File: src/rtl/jts16_tmap_pkg.sv
// Shared definitions for the tile-map SDRAM read arbiter: port indices,
// arbiter states and the round-robin successor helper.
package jts16_tmap_pkg;

    localparam int unsigned NPORTS = 5;

    localparam logic [2:0] PORT_CHAR = 3'd0;
    localparam logic [2:0] PORT_MAP1 = 3'd1;
    localparam logic [2:0] PORT_SCR1 = 3'd2;
    localparam logic [2:0] PORT_MAP2 = 3'd3;
    localparam logic [2:0] PORT_SCR2 = 3'd4;

    typedef enum logic [1:0] {
        ST_IDLE  = 2'd0,
        ST_ISSUE = 2'd1,
        ST_WAIT  = 2'd2
    } state_e;

    function automatic logic [2:0] port_next(input logic [2:0] idx);
        return (idx == PORT_SCR2) ? PORT_CHAR : idx + 3'd1;
    endfunction

endpackage

File: src/rtl/jts16_tmap_slot.sv
// One requester cache entry: remembers the last fetched address and its data,
// and flags a hit when the requester still asks for that same address.
module jts16_tmap_slot #(
    parameter int unsigned AW = 13,
    parameter int unsigned DW = 32
) (
    input  logic          clk,
    input  logic          rstn,
    input  logic          cs_i,
    input  logic [AW-1:0] addr_i,
    input  logic          wr_i,
    input  logic [AW-1:0] wr_addr_i,
    input  logic [DW-1:0] wr_data_i,
    output logic [DW-1:0] data_o,
    output logic          ok_o,
    output logic          pend_o
);

    logic [AW-1:0] last_q, last_d;
    logic [DW-1:0] data_q, data_d;
    logic          valid_q, valid_d;

    always_comb begin
        last_d  = last_q;
        data_d  = data_q;
        valid_d = valid_q;
        if (wr_i) begin
            last_d  = wr_addr_i;
            data_d  = wr_data_i;
            valid_d = 1'b1;
        end
    end

    always_ff @(posedge clk or negedge rstn) begin
        if (!rstn) begin
            last_q  <= '0;
            data_q  <= '0;
            valid_q <= 1'b0;
        end else begin
            last_q  <= last_d;
            data_q  <= data_d;
            valid_q <= valid_d;
        end
    end

    assign data_o = data_q;
    assign ok_o   = cs_i & valid_q & (addr_i == last_q);
    assign pend_o = cs_i & ~ok_o;

endmodule

File: src/rtl/jts16_tmap_arb.sv
// Round-robin arbiter feeding five tile/map/scroll requesters from a single
// SDRAM read port, with one outstanding read and a sticky rdy timeout flag.
module jts16_tmap_arb
    import jts16_tmap_pkg::*;
#(
    parameter logic [21:0] CHAR_OFFSET = 22'h0,
    parameter logic [21:0] MAP1_OFFSET = 22'h0,
    parameter logic [21:0] MAP2_OFFSET = 22'h0,
    parameter logic [21:0] SCR1_OFFSET = 22'h0,
    parameter logic [21:0] SCR2_OFFSET = 22'h0,
    parameter logic [5:0]  TOUT        = 6'd63
) (
    input  logic        clk,
    input  logic        rstn,

    input  logic        char_cs,
    input  logic        map1_cs,
    input  logic        scr1_cs,
    input  logic        map2_cs,
    input  logic        scr2_cs,

    input  logic [12:0] char_addr,
    input  logic [14:0] map1_addr,
    input  logic [16:0] scr1_addr,
    input  logic [14:0] map2_addr,
    input  logic [16:0] scr2_addr,

    output logic [31:0] char_data,
    output logic [15:0] map1_data,
    output logic [31:0] scr1_data,
    output logic [15:0] map2_data,
    output logic [31:0] scr2_data,

    output logic        char_ok,
    output logic        map1_ok,
    output logic        scr1_ok,
    output logic        map2_ok,
    output logic        scr2_ok,

    output logic        sdram_req,
    output logic [21:0] sdram_addr,
    input  logic        sdram_ack,
    input  logic        sdram_rdy,
    input  logic [31:0] sdram_din,

    output logic        bad
);

    state_e             st_q, st_d;
    logic [2:0]         win_q, win_d;
    logic [2:0]         rr_q, rr_d;
    logic [16:0]        laddr_q, laddr_d;
    logic [21:0]        saddr_q, saddr_d;
    logic [5:0]         cnt_q, cnt_d;
    logic               bad_q, bad_d;

    logic [NPORTS-1:0]  pend;
    logic [NPORTS-1:0]  wr;
    logic               store;
    logic               found;
    logic [2:0]         pick;
    logic [2:0]         idx;
    logic [16:0]        sel_addr;
    logic [21:0]        sel_saddr;
    logic [15:0]        map_word;

    // Search begins one past the previous winner so every port gets a turn.
    always_comb begin
        found = 1'b0;
        pick  = rr_q;
        idx   = rr_q;
        for (int unsigned i = 0; i < NPORTS; i++) begin
            idx = port_next(idx);
            if (!found && pend[idx]) begin
                found = 1'b1;
                pick  = idx;
            end
        end
    end

    always_comb begin
        sel_addr  = '0;
        sel_saddr = '0;
        case (pick)
            PORT_CHAR: begin
                sel_addr  = {4'd0, char_addr};
                sel_saddr = CHAR_OFFSET + {8'd0, char_addr, 1'b0};
            end
            PORT_MAP1: begin
                sel_addr  = {2'd0, map1_addr};
                sel_saddr = MAP1_OFFSET + {7'd0, map1_addr[14:1], 1'b0};
            end
            PORT_SCR1: begin
                sel_addr  = scr1_addr;
                sel_saddr = SCR1_OFFSET + {4'd0, scr1_addr, 1'b0};
            end
            PORT_MAP2: begin
                sel_addr  = {2'd0, map2_addr};
                sel_saddr = MAP2_OFFSET + {7'd0, map2_addr[14:1], 1'b0};
            end
            default: begin
                sel_addr  = scr2_addr;
                sel_saddr = SCR2_OFFSET + {4'd0, scr2_addr, 1'b0};
            end
        endcase
    end

    always_comb begin
        st_d    = st_q;
        win_d   = win_q;
        rr_d    = rr_q;
        laddr_d = laddr_q;
        saddr_d = saddr_q;
        cnt_d   = cnt_q;
        bad_d   = bad_q;
        store   = 1'b0;
        case (st_q)
            ST_IDLE: begin
                cnt_d = '0;
                if (found) begin
                    win_d   = pick;
                    rr_d    = pick;
                    laddr_d = sel_addr;
                    saddr_d = sel_saddr;
                    st_d    = ST_ISSUE;
                end
            end
            ST_ISSUE: begin
                cnt_d = '0;
                if (sdram_ack) st_d = ST_WAIT;
            end
            ST_WAIT: begin
                // rdy takes priority over a timeout landing in the same cycle
                if (sdram_rdy) begin
                    store = 1'b1;
                    st_d  = ST_IDLE;
                end else if (cnt_q == TOUT - 6'd1) begin
                    bad_d = 1'b1;
                    st_d  = ST_IDLE;
                end else begin
                    cnt_d = cnt_q + 6'd1;
                end
            end
            default: st_d = ST_IDLE;
        endcase
    end

    always_ff @(posedge clk or negedge rstn) begin
        if (!rstn) begin
            st_q    <= ST_IDLE;
            win_q   <= PORT_CHAR;
            rr_q    <= PORT_SCR2;
            laddr_q <= '0;
            saddr_q <= '0;
            cnt_q   <= '0;
            bad_q   <= 1'b0;
        end else begin
            st_q    <= st_d;
            win_q   <= win_d;
            rr_q    <= rr_d;
            laddr_q <= laddr_d;
            saddr_q <= saddr_d;
            cnt_q   <= cnt_d;
            bad_q   <= bad_d;
        end
    end

    always_comb begin
        for (int unsigned k = 0; k < NPORTS; k++) begin
            wr[k] = store && (win_q == 3'(k));
        end
    end

    // Map entries are 16-bit halves of the fetched 32-bit word.
    assign map_word   = laddr_q[0] ? sdram_din[31:16] : sdram_din[15:0];
    assign sdram_req  = (st_q == ST_ISSUE);
    assign sdram_addr = saddr_q;
    assign bad        = bad_q;

    jts16_tmap_slot #(.AW(13), .DW(32)) u_char (
        .clk(clk), .rstn(rstn), .cs_i(char_cs), .addr_i(char_addr),
        .wr_i(wr[PORT_CHAR]), .wr_addr_i(laddr_q[12:0]), .wr_data_i(sdram_din),
        .data_o(char_data), .ok_o(char_ok), .pend_o(pend[PORT_CHAR])
    );

    jts16_tmap_slot #(.AW(15), .DW(16)) u_map1 (
        .clk(clk), .rstn(rstn), .cs_i(map1_cs), .addr_i(map1_addr),
        .wr_i(wr[PORT_MAP1]), .wr_addr_i(laddr_q[14:0]), .wr_data_i(map_word),
        .data_o(map1_data), .ok_o(map1_ok), .pend_o(pend[PORT_MAP1])
    );

    jts16_tmap_slot #(.AW(17), .DW(32)) u_scr1 (
        .clk(clk), .rstn(rstn), .cs_i(scr1_cs), .addr_i(scr1_addr),
        .wr_i(wr[PORT_SCR1]), .wr_addr_i(laddr_q), .wr_data_i(sdram_din),
        .data_o(scr1_data), .ok_o(scr1_ok), .pend_o(pend[PORT_SCR1])
    );

    jts16_tmap_slot #(.AW(15), .DW(16)) u_map2 (
        .clk(clk), .rstn(rstn), .cs_i(map2_cs), .addr_i(map2_addr),
        .wr_i(wr[PORT_MAP2]), .wr_addr_i(laddr_q[14:0]), .wr_data_i(map_word),
        .data_o(map2_data), .ok_o(map2_ok), .pend_o(pend[PORT_MAP2])
    );

    jts16_tmap_slot #(.AW(17), .DW(32)) u_scr2 (
        .clk(clk), .rstn(rstn), .cs_i(scr2_cs), .addr_i(scr2_addr),
        .wr_i(wr[PORT_SCR2]), .wr_addr_i(laddr_q), .wr_data_i(sdram_din),
        .data_o(scr2_data), .ok_o(scr2_ok), .pend_o(pend[PORT_SCR2])
    );

endmodule

File: config.mk
export PLATFORM = asap7
export DESIGN_NAME = jts16_tmap_arb
export DESIGN_NICKNAME = d
export VERILOG_FILES = /design/src/rtl/jts16_tmap_pkg.sv /design/src/rtl/jts16_tmap_slot.sv /design/src/rtl/jts16_tmap_arb.sv
export SDC_FILE = /design/constraint.sdc
export NUM_CORES = 1
export LEC_CHECK = 0
export BUFFER_PORTS_ARGS = -buffer_cell BUFx2_ASAP7_75t_R
export CAP_MARGIN = 25
export CORE_ASPECT_RATIO = 1.75
export CORE_MARGIN = 0.5
export CORE_UTILIZATION = 50
export CORNER = BC
export DETAILED_ROUTE_END_ITERATION = 16
export MAX_ROUTING_LAYER = M5
export PLACE_DENSITY = 0.81
export SLEW_MARGIN = 25
export SYNTH_ARGS = -nofsm -noshare
export SYNTH_HDL_FRONTEND = slang
export SYNTH_SLANG_ARGS = --single-unit
export TNS_END_PERCENT = 20
File: constraint.sdc
# times in ps, capacitances in fF
create_clock -name clk -period 460 [get_ports clk]
set_clock_uncertainty 5 [all_clocks]
set_input_delay 92 -clock clk [delete_from_list [all_inputs] [get_ports clk]]
set_output_delay 92 -clock clk [all_outputs]
set_load 2 [all_outputs]
---- Word level (Yosys, flattened, before mapping) ----
Cells that the tools add are included.
storage, ports and cells
  flip-flop bits (word level) ............. 264
  word-level logic and storage cells ...... 139
operators by class
  add/subtract/negate cells ............... 6
  $lt $le $gt $ge ......................... 5
  mux-type cells .......................... 38
  bitwise operators ....................... 21
  equal/unequal tests ..................... 25
  reduce and logical (&&, ||, !) cells .... 22
operators by type and width
  kind                                                  number
  case mux 18 bit (4 select lines)                      1
  case mux 17 bit (4 select lines)                      1
  equality test 17 bit                                  2
  equality test 15 bit                                  2
  2-to-1 mux 3 bit                                      10
  < comparator 3 x 4 -> 1 bit (second input constant)   5
  equality test 3 bit (second input constant)           6
  2-to-1 mux 16 bit                                     1
  adder 3 x 1 -> 3 bit (second input constant)          5
  bitwise AND 1 bit                                     15
  binary-select mux 1 bit (select 3 bit)                5
  equality test 13 bit                                  1
  equality test 3 x 2 -> 1 bit (second input constant)  4
  2-to-1 mux 1 bit                                      12
  2-to-1 mux 6 bit                                      2
  case mux 6 bit (2 select lines)                       1
  logical AND 1 bit                                     9
  AND reduction 3 bit                                   3
  2-to-1 mux 2 bit                                      4
  adder 6 x 1 -> 6 bit (second input constant)          1
  equality test 3 x 1 -> 1 bit (second input constant)  2
  equality test 6 bit (second input constant)           1
  zero test 3 bit                                       2
  inequality test 2 bit (second input constant)         3
  other kinds (11)                                      19

---- Depth between registers and ports, before layout ----
Gate-level depths: netlist of run 1.
  depth in word-level cells ............... 21
  mapped depth ............................ 16
  mapped depth without buffers ............ 12

---- Cells and area by module ----
Synthesis of run 1 repeated with hierarchy kept, for this count alone.
second synthesis, totals
  cell total of the unflattened synthesis .. 1,379
  area, all modules ....................... 200.592 µm²
by module, submodules not included
  module                         instances  area an instance (µm²)  cells an instance  sequential area each (µm²)
  jts16_tmap_slot at u_scr1 ...  2          33.884                  220                18.954
  jts16_tmap_arb                 1          58.189                  447                17.059
  jts16_tmap_slot at u_map1 ...  2          22.001                  144                12.131
  jts16_tmap_slot at u_char      1          30.633                  204                17.438

---- Least setup slack after synthesis of run 1 ----
OpenSTA, ideal clock, no wires.
  path type ............................... input port to flip-flop
  start point ............................. input port char_addr[3]
  end point ............................... register laddr_q[10]
  slack ................................... -14.8 ps
  setup time .............................. 15.7 ps
  buffers on the path ..................... 2
  data required time ...................... 439.3 ps
  data arrival time ....................... 454.2 ps
  stages on the path ...................... 14
  path through ............................ AO222x2 > OR5x1 > OR4x2 > OA211x2 > OA33x2 > OR5x1 > BUFx6f > OR4x2 > OA21x2 > AND2x4 > NOR3x2 > BUFx6f > AOI221x1 > AOI22x1
on the way
  longest elaborated chain between the ends .. 21
RTL lines
  what                                                  RTL line               source
  start: declaration                                    jts16_tmap_arb.sv:22   input logic [12:0] char_addr,
  equality test 13 bit (*)                              jts16_tmap_slot.sv:47  assign ok_o = cs_i & valid_q & (addr_i == last_q);
  bitwise AND 1 bit (*)                                 jts16_tmap_slot.sv:47
  NOT 1 bit (*)                                         jts16_tmap_slot.sv:48  assign pend_o = cs_i & ~ok_o;
  bitwise AND 1 bit (*)                                 jts16_tmap_slot.sv:48
  binary-select mux 1 bit (select 3 bit)                jts16_tmap_arb.sv:74   if (!found && pend[idx]) begin
  2-to-1 mux 1 bit (implied by the code)                jts16_tmap_arb.sv:74
  2-to-1 mux 1 bit                                      jts16_tmap_arb.sv:74
  zero test 1 bit                                       jts16_tmap_arb.sv:74
  [... 5 more ...]                                      -
  zero test 1 bit                                       jts16_tmap_arb.sv:74
  logical AND 1 bit                                     jts16_tmap_arb.sv:74
  2-to-1 mux 1 bit                                      jts16_tmap_arb.sv:74
  zero test 1 bit                                       jts16_tmap_arb.sv:74
  logical AND 1 bit                                     jts16_tmap_arb.sv:74
  2-to-1 mux 3 bit                                      jts16_tmap_arb.sv:74
  equality test 3 x 2 -> 1 bit (tied with other cells)  jts16_tmap_arb.sv:84   case (pick)
  case mux 17 bit (4 select lines)                      jts16_tmap_arb.sv:84
  end signal: assignment                                jts16_tmap_arb.sv:161  laddr_q <= laddr_d;
  end: declaration                                      jts16_tmap_arb.sv:52   logic [16:0] laddr_q, laddr_d;
Mark *: on every way between the ends. The rest lies on a longest branch, timed or not. The select of a mux whose other input is x is not followed.
A chain may end at the register's enable or synchronous reset.

==> flow_summary.toml, run 1 <==
[die]
die_y_microns = 27.8
die_w_microns = 16.3
core-area_sq_um = 407
dieArea_sq_um = 453
start_util_pct = 50.4
rows = 99
io_pins = 275

[setup_path]
reg2reg_depth = 14
startpoint_type = "flop"
cp-end-kind = "flop"
r2r-end = "sdram_addr[9]"
r2r_slack_ps = 19
cp_slowest_stage_delay_ps = 47
startpoint = "win_q[1]"
crit_chain = "BUFx3 > INVx1 > AND2x2 > BUFx3 > AND2x2 > OR5x1 > BUFx3 > OR3x1 > NAND2x1 > OA22x2 > BUFx3 > BUFx6f > AOI22x1 > AOI22x1"
cp_common_cell = "BUFx3"
r2r-start = "win_q[1]"
crit_fanout = 26
setup.worst_path.end = "sdram_addr[9]"
crit_slowest_cell = "DFFASRHQNx1"
cp.arrival_ps = 483
critPathRequiredTime_ps = 502
setup.worst_path.class = "flop to flop"

[route]
avgRoutedWirePerCell_microns = 2.78
drc = 0
drtAntennaViolNets = 0
via_per_inst = 7.58
vias = 16300
routed_wl_microns = 6000
drt-initial-drc-count = 352
first_pass_iters = 4

[logic_synthesis]
synth_cells = 1405
async_flop_share_pct = 100
syn-cell-area_sq_um = 205
synth-seq-cells = 255
yosys_warnings = 1
avgSynthCellArea_sq_um = 0.146
synth.distinct_cells = 46
synth-main-ff-cell = "DFFASRHQNx1"
ys_seq_area_share_pct = 47.2

[final_layout]
area_growth_syn_to_layout_pct = 21.7
drive_above_1_share_pct = 32.5
nNetsFinal = 2070
utilization_pct = 61.3
fin_cells = 2157
antenna_cells = 0

[cts]
cts_resized = 0
cts_tree = "done"
h-tree-depth = 1
cts_setup_buffers = 0
clock_latency_ps = 66
clock_sinks = 255
cts_buffers = 14
root_buffer = "BUFx8"
clkSlewWorstSetupHoldPaths_ps = 15
cts_hold_buffers = 0
clk_path_buf_depth = 3

[timing]
hold_viol_final = 0
final-max-slew-violation-count = 0
grt_setup_unrepaired = "false"
finalCriticalPeriod_ps = 441
whs_ps = 26.9
period_share_pct = 96.0
finalSetupViolCount = 0
relSlewSlack_pct = 42.7
worst_slew_pin_slew_ps = 183
maxClockFrequency_mhz = 2270

[flow_run]
cap_violations = 0

[global_routing]
grtUsageTotal_pct = 20.5
grt_overflow_total = 0
grt_max_degree = 91
grt_pass1_wl_microns = 8700
grt_pass1_vias = 15000

[power_and_ir_drop]
p_per_area_nw_per_um2 = 22600
power.leakage_nw = 127
vdd_drop_max_mv = 11.5

[placement]
port_buffers = 269
dpl.cell_count = 2133
gp_congestion = 0.777
dp_hpwl_microns = 4750

[status]
outcome = "complete, no violations"

[hold_path]
min_path_type = "input port to asynchronous set/reset pin"
## synthesized netlist by cell type, types with 9 or more instances
library cell	number	area share [%]
XNOR2x2	26	2.0
OR2x2	10	0.43
OA21x2	63	3.1
AOI22x1	42	3.0
AND4x1	11	0.55
BUFx2	86	3.1
AOI21x1	70	4.0
OR5x1	11	0.63
AO21x1	178	7.6
OR4x1	21	1.0
AND2x2	88	3.8
AOI221x1	15	1.5
AND3x1	144	6.1
NOR2x1	26	1.1
DFFASRHQNx1	255	47
OA211x2	14	0.80
OR3x1	12	0.51
XOR2x2	18	1.4
INVx1	177	3.8
NAND2x1	55	2.3
OAI22x1	9	0.64
## sequential cells by signal (all words and copies together) (netlist names), 2 cells and up
signal	count
u_scr1.data_o	32
laddr_q	16
u_map1.last_q	15
u_char.data_o	32
sdram_addr	16
st_q	2
cnt_q	6
u_scr2.last_q	17
u_scr1.last_q	17
u_map2.data_o	16
win_q	3
u_map1.data_o	16
u_map2.last_q	15
u_char.last_q	13
u_scr2.data_o	32
## critical path, delay by kind of cell, from the launching register on
family                 cells  cell delay (ps)
buffers and inverters      6              154
and+or+nand+nor            5              139
AOI/OAI and AO/OA          3               60
DFF                        1               47
## worst min path at each step
| stage | startpoint | to | slack [ps] | depth (start not counted) |
|---|---|---|---|---|
| floorplan | u_char.valid_q | u_char.valid_q | 30 | 1 |
| global placement | u_char.valid_q | u_char.valid_q | 32 | 1 |
| detailed placement | u_char.valid_q | u_char.valid_q | 32 | 1 |
| CTS | u_char.valid_q | u_char.valid_q | 32 | 1 |
| global route | rstn | u_map2.data_o[1] | 24 | 1 |
| finish | rstn | u_map2.data_o[1] | 27 | 1 |
## layout by cell type, fill, tap and decap left out, types with 13 or more instances in the layout
| cell type | count |
|---|---|
| BUFx16f | 13 |
| XOR2x2 | 18 |
| OA21x2 | 63 |
| BUFx3 | 81 |
| AOI21x1 | 70 |
| NAND2x1 | 54 |
| AND2x2 | 88 |
| INVx1 | 177 |
| TIEHIx1 | 255 |
| NOR2x1 | 26 |
| AND3x1 | 143 |
| OA211x2 | 14 |
| BUFx6f | 14 |
| OR4x1 | 21 |
| DFFASRHQNx1 | 255 |
| AOI221x1 | 15 |
| XNOR2x2 | 26 |
| AOI22x1 | 42 |
| AO21x1 | 178 |
| BUFx2 | 270 |
## area by class of cell
| class | instances | area (sq um) |
|---|---|---|
| tie | 260 | 11.4 |
| inverter | 177 | 7.74 |
| fill | 2121 | 158 |
| multi-input combinational | 879 | 93.6 |
| tap | 198 | 5.77 |
| clock inverter | 6 | 0.612 |
| timing repair buffer | 365 | 29.1 |
| sequential | 255 | 96.7 |
| clock buffer | 17 | 4.52 |
## stage by stage
step | setup slack (ps) | instance area, sq um | total power [W] | setup TNS, ps
finish | 18.5 | 249 | 0.00563 | 0
global route | 14.7 | 249 | 0.00576 | 0
CTS | 28.7 | 249 | 0.00559 | 0
detailed placement | -11.5 | 244 | 0.00502 | -275
global placement | -8.70 | 244 | 0.00497 | -179
floorplan | -0.818 | 216 | 0.00414 | -0.818
## per-layer routing
metal | global-route usage [%] | vias to the layer above | wire [microns]
M7 | - | - | 0
M6 | - | 0 | 0
M5 | 4.85 | 0 | 294
M4 | 4.24 | 207 | 748
M3 | 36.7 | 1484 | 3320
M2 | 30.3 | 8987 | 1630
M1 | - | 5663 | -
## power breakdown
group	internal [W]	switching (W)	total, W
Combinational	0.00159	0.00188	0.00347
Clock	0.000283	0.000300	0.000584
Sequential	0.00128	0.000304	0.00158
Total	0.00315	0.00249	0.00563
## cell families (layout without fill, tap and decap cells)
group,Yosys count,after routing,share of synthesized area [%]
DFF,255,255,47.2
AOI/OAI and AO/OA,438,438,24.2
adders and majority gates,1,1,0.0640
buffers and inverters,269,565,7.21
and+or+nand+nor,396,396,17.8
xor gates and xnor gates,44,44,3.44
other,2,260,0.0427
Power figures use the tool's default switching activity.
==> run 2: changes to the inputs <==
--- a/config.mk
+++ b/config.mk
@@ -14,6 +14,7 @@
 export DETAILED_ROUTE_END_ITERATION = 16
 export MAX_ROUTING_LAYER = M5
 export PLACE_DENSITY = 0.81
+export RECOVER_POWER = 50
 export SLEW_MARGIN = 25
 export SYNTH_ARGS = -nofsm -noshare
 export SYNTH_HDL_FRONTEND = slang
==> run 2 against run 1 <==
  * Maximum frequency is 0.19% lower
  * Worst setup slack worse by 0.85 ps
  * Sequential power is essentially flat
  * First-iteration DRC count fell by 5.1%
  * Clock-buffer cell count stayed put
  * Largest power group unchanged
  * Cell count is the same
  * Register-to-register slack barely moved
  * Combinational power is essentially flat
  * Via count is 0.15% higher
  * Sequential share of layout area up 0.068 points
  * Design area shrank 0.18%
  * Largest cell class unchanged
==> flow_summary.toml, run 2 (synthesized netlist as in run 1, its figures left out) <==
[die]
rows = 99
start_util_pct = 50.4
dieArea_sq_um = 453
die_y_microns = 27.8
io_pins = 275
die_w_microns = 16.3
core-area_sq_um = 407

[setup_path]
setup.worst_path.class = "flop to flop"
startpoint_type = "flop"
crit_buf_inv = 3
r2r_slack_ps = 18
cp_common_cell = "OR5x1"
crit_fanout = 8
cp_slowest_stage_delay_ps = 57
cp-end-kind = "flop"
crit_slowest_cell = "DFFASRHQNx1"
crit_chain = "AO22x1 > OR5x1 > OR5x1 > OA211x2 > OA211x2 > OR5x1 > BUFx3 > OR3x1 > NAND2x1 > OA22x2 > BUFx3 > BUFx6f > AOI22x1 > AOI22x1"
critPathRequiredTime_ps = 502
cp.arrival_ps = 484
path_delay_family = "simple AND/OR/NAND/NOR gates"

[power_and_ir_drop]
vdd_drop_max_mv = 11.4
p_per_area_nw_per_um2 = 22600
total_power_w = 0.00563
clockPowerShare_pct = 10.4
power.leakage_nw = 126
switchingPower_w = 0.00248
power.internal_w = 0.00315
p_comb_share_pct = 61.6
seq_power_share_pct = 28.1
swShare_pct = 44.1

[timing]
setup_tns_ps = 0
worst_slew_pin_slew_ps = 239
finalCriticalPeriod_ps = 442
final-max-slew-violation-count = 0
hold_viol_final = 0
grt_setup_unrepaired = "false"
finalSetupViolCount = 0
period_share_pct = 96.2
maxClockFrequency_mhz = 2260
relSlewSlack_pct = 25.4

[placement]
dp_hpwl_microns = 4750
port_buffers = 269
gp_congestion = 0.777

[cts]
clkSlewWorstSetupHoldPaths_ps = 20
cts_tree = "done"
cts_buffers = 14
clock_sinks = 255
clock_latency_ps = 66
cts_hold_buffers = 0
clk_path_buf_depth = 3
cts_resized = 0
root_buffer = "BUFx8"
h-tree-depth = 1
cts_setup_buffers = 0

[status]
outcome = "complete, no violations"

[route]
vias = 16400
avgRoutedWirePerCell_microns = 2.78
via_per_inst = 7.59
drtAntennaViolNets = 0
drc = 0
first_pass_iters = 4
drt-initial-drc-count = 334
routed_wl_microns = 5990

[global_routing]
grt_pass1_vias = 15000
grt_pass1_wl_microns = 8700
grtUsageTotal_pct = 20.5
grt_overflow_total = 0
grt_max_degree = 91

[final_layout]
drive_above_1_share_pct = 32.5
final_common_cell = "BUFx2"
antenna_cells = 0
nNetsFinal = 2070
area_growth_syn_to_layout_pct = 21.5
layout_common_cells = "BUFx2, DFFASRHQNx1, TIEHIx1"

[hold_path]
min_path_type = "input port to asynchronous set/reset pin"

[flow_run]
cap_violations = 0
-- run 2: changes by cell type in the layout (fill, tap and decap cells not counted) --
| cell | delta |
|---|---|
| BUFx16f | -1 |
| BUFx3 | -5 |
| BUFx6f | -1 |
| BUFx5 | -1 |
| BUFx2 | +8 |
-- run 2: path summary, 6_finish.rpt --
kind	startpoint	end	cells after the start
setup / recovery	u_map2.last_q[8]	sdram_addr[11]	14
max in group asynchronous	rstn	laddr_q[12]	3
setup reg to reg	u_map2.last_q[8]	sdram_addr[11]	14
min in group clk	u_char.valid_q	u_char.valid_q	1
hold / removal	rstn	u_map2.data_o[1]	1
hold reg to reg	u_char.valid_q	u_char.valid_q	1
-- run 2: cell type report --
type	count	area (sq um)
tie cells	260	11.4
multi-input cells	879	93.6
repair buffers	365	28.7
clock buffers	17	4.52
clock inverters	6	0.612
flip-flops and latches	255	96.7
fillers	2128	158
inverters	177	7.74
well taps	198	5.77
-- run 2: power groups by stage --
stage                     logic [W]  clock network, W  registers, W
after floorplan             0.00263                 0       0.00151
after global placement      0.00338                 0       0.00159
after detailed placement    0.00343                 0       0.00160
after CTS                   0.00343          0.000585       0.00158
after global routing        0.00356          0.000609       0.00159
final                       0.00347          0.000584       0.00158
-- run 2: metrics by stage --
step / setup slack (ps) / util, % / instance area [sq um] / cells / hold slack (ps)
2_1_floorplan: -0.818 / - / 216 / 1663 / 29.9
3_3_place_gp: -8.70 / 59.9 / 244 / 2133 / 31.9
3_5_place_dp: -11.5 / 59.9 / 244 / 2133 / 31.7
4_1_cts: 28.7 / 61.2 / 249 / 2156 / 32.1
5_1_grt: 14.7 / 61.2 / 249 / 2157 / 32.8
6_report: 17.7 / 61.2 / 249 / 2157 / 32.2
-- run 2: routing by layer --
layer,part of all wire [%],routed length [microns],global-route usage (%)
M2,27,1610,30.3
M3,55,3320,36.7
M4,13,771,4.24
M5,4.9,296,4.85
M6,0,0,-
M7,0,0,-
-- run 2: worst register-to-register path: stages, from the launching register on --
cell and delay [ps]:
DFFASRHQNx1 57, AO22x1 25, OR5x1 33, OR5x1 42
OA211x2 31, OA211x2 27, OR5x1 41, BUFx3 23
OR3x1 23, NAND2x1 11, OA22x2 28, BUFx3 25
BUFx6f 20, AOI22x1 17, AOI22x1 15
==> run 3: changes to the inputs <==
--- a/config.mk
+++ b/config.mk
@@ -5,6 +5,7 @@
 export SDC_FILE = /design/constraint.sdc
 export NUM_CORES = 1
 export LEC_CHECK = 0
+export ABC_CLOCK_PERIOD_IN_PS = 460
 export BUFFER_PORTS_ARGS = -buffer_cell BUFx2_ASAP7_75t_R
 export CAP_MARGIN = 25
 export CORE_ASPECT_RATIO = 1.75
@@ -13,7 +14,7 @@
 export CORNER = BC
 export DETAILED_ROUTE_END_ITERATION = 16
 export MAX_ROUTING_LAYER = M5
-export PLACE_DENSITY = 0.81
+export PLACE_DENSITY = 0.76
 export RECOVER_POWER = 50
 export SLEW_MARGIN = 25
 export SYNTH_ARGS = -nofsm -noshare
==> run 3 against run 2 <==
  * Register-to-register slack better by 6 ps
  * Worst setup slack improved by 6.0 ps
  * Clock-buffer cell count rose by 4
  * Design area increased by 0.11%
  * Core utilization up 0.065 points
  * Sequential share of layout area about the same
  * Total power up 0.61%
  * Die area is the same
  * Sequential power hardly changed
  * Clock power increased by 7.5%
  * Combinational power is essentially flat
  * Largest cell class unchanged
  * Largest power group unchanged
==> flow_summary.toml, run 3 (synthesized netlist as in run 1, its figures left out) <==
[status]
outcome = "complete, no violations"

[global_routing]
grt_max_degree = 73
grt_pass1_wl_microns = 8580
grtUsageTotal_pct = 20.1
grt_overflow_total = 0
grt_pass1_vias = 14700

[placement]
gp_congestion = 0.759
dpl.cell_count = 2130
post-place-ws_ps = -9.44
dp_hpwl_microns = 4510
port_buffers = 269
dpl_cell_area_sq_um = 244

[setup_path]
cp-end-kind = "flop"
critPathRequiredTime_ps = 504
r2r-start = "win_q[1]"
setup.worst_path.class = "flop to flop"
r2r_slack_ps = 24
startpoint = "win_q[1]"
crit_fanout = 16
startpoint_type = "flop"
cp.arrival_ps = 481

[route]
vias = 16000
drtAntennaViolNets = 0
via_per_inst = 7.45
routed_wl_microns = 5850
avgRoutedWirePerCell_microns = 2.72
first_pass_iters = 4
drc = 0
drt-initial-drc-count = 405

[power_and_ir_drop]
p_comb_share_pct = 61.0
power.leakage_nw = 126
p_per_area_nw_per_um2 = 22700
switchingPower_w = 0.00247
power.internal_w = 0.00320
clockPowerShare_pct = 11.1
vdd_drop_max_mv = 13.3
seq_power_share_pct = 27.9
swShare_pct = 43.5

[timing]
hold_viol_final = 0
finalSetupViolCount = 0
finalCriticalPeriod_ps = 436
final-max-slew-violation-count = 0
maxClockFrequency_mhz = 2290
relSlewSlack_pct = 5.11
period_share_pct = 94.9
worst_slew_pin_slew_ps = 304
fin_ws_ps = 23.7
setup_tns_ps = 0
whs_ps = 32.2
grt_setup_unrepaired = "false"

[die]
io_pins = 275
start_util_pct = 50.4
die_y_microns = 27.8
rows = 99
core-area_sq_um = 407
dieArea_sq_um = 453
die_w_microns = 16.3

[flow_run]
cap_violations = 0

[final_layout]
antenna_cells = 0
nFillCells = 2082
area_growth_syn_to_layout_pct = 21.6
layout_common_cells = "BUFx2, DFFASRHQNx1, TIEHIx1"
fin_cells = 2153
design_area_sq_um = 249
drive_above_1_share_pct = 32.3
nNetsFinal = 2066
final_common_cell = "BUFx2"

[cts]
h-tree-depth = 1
cts_buffers = 14
cts_setup_buffers = 0
clk_path_buf_depth = 3
cts_hold_buffers = 0
clock_latency_ps = 66
clkSlewWorstSetupHoldPaths_ps = 17
root_buffer = "BUFx8"
cts_resized = 0
clock_sinks = 255
cts_tree = "done"

[hold_path]
min_path_type = "flop to flop"
hold_start = "u_scr1.valid_q"
==> run 3: metrics by stage <==
stage	util (%)	total power, W
floorplan	-	0.00414
global route	61.2	0.00581
detailed placement	59.8	0.00502
finish	61.2	0.00567
global placement	59.8	0.00499
CTS	61.3	0.00564
==> run 3: path summary, 6_finish.rpt <==
path | endpoint | cells past startpoint
setup / recovery | sdram_addr[11] | 14
max in group asynchronous | u_map2.last_q[6] | 2
min in group asynchronous | u_scr2.last_q[13] | 1
hold / removal | u_scr1.valid_q | 1
hold reg to reg | u_scr1.valid_q | 1
setup reg to reg | sdram_addr[11] | 14
==> run 3: routing by layer <==
layer,global-route usage [%],share of wire (%),wire length [microns]
M7,-,0,0
M4,4.43,13,744
M5,4.38,4.4,256
M6,-,0,0
M2,31.4,29,1700
M3,34.6,54,3150
==> run 3: power groups by stage <==
| stage | combinational [W] | sequential, W | clock, W |
|---|---|---|---|
| final | 0.00345 | 0.00158 | 0.000628 |
| after global routing | 0.00356 | 0.00160 | 0.000653 |
| after CTS | 0.00343 | 0.00158 | 0.000631 |
| after detailed placement | 0.00343 | 0.00160 | 0 |
| after global placement | 0.00339 | 0.00159 | 0 |
| after floorplan | 0.00263 | 0.00151 | 0 |
==> run 3: area by class of cell <==
type	instances	area (sq um)	share of cell area [%]
clock buffers	21	5.44	2.18
clock inverters	2	0.437	0.175
inverters	177	7.74	3.11
multi-input cells	879	93.6	37.6
flip-flops and latches	255	96.7	38.8
well taps	198	5.77	2.32
tie cells	260	11.4	4.56
repair buffers	361	28.2	11.3
==> run 3: critical path, stage by stage (launching register included) <==
cell	delay, ps
DFFASRHQNx1	68
INVx1	35
AND2x2	41
AO21x1	30
OA211x2	32
NOR3x1	15
OA21x2	24
AND5x1	36
OR5x1	20
AND3x1	20
BUFx3	14
AND2x2	19
BUFx6f	18
AOI22x1	17
AOI22x1	16
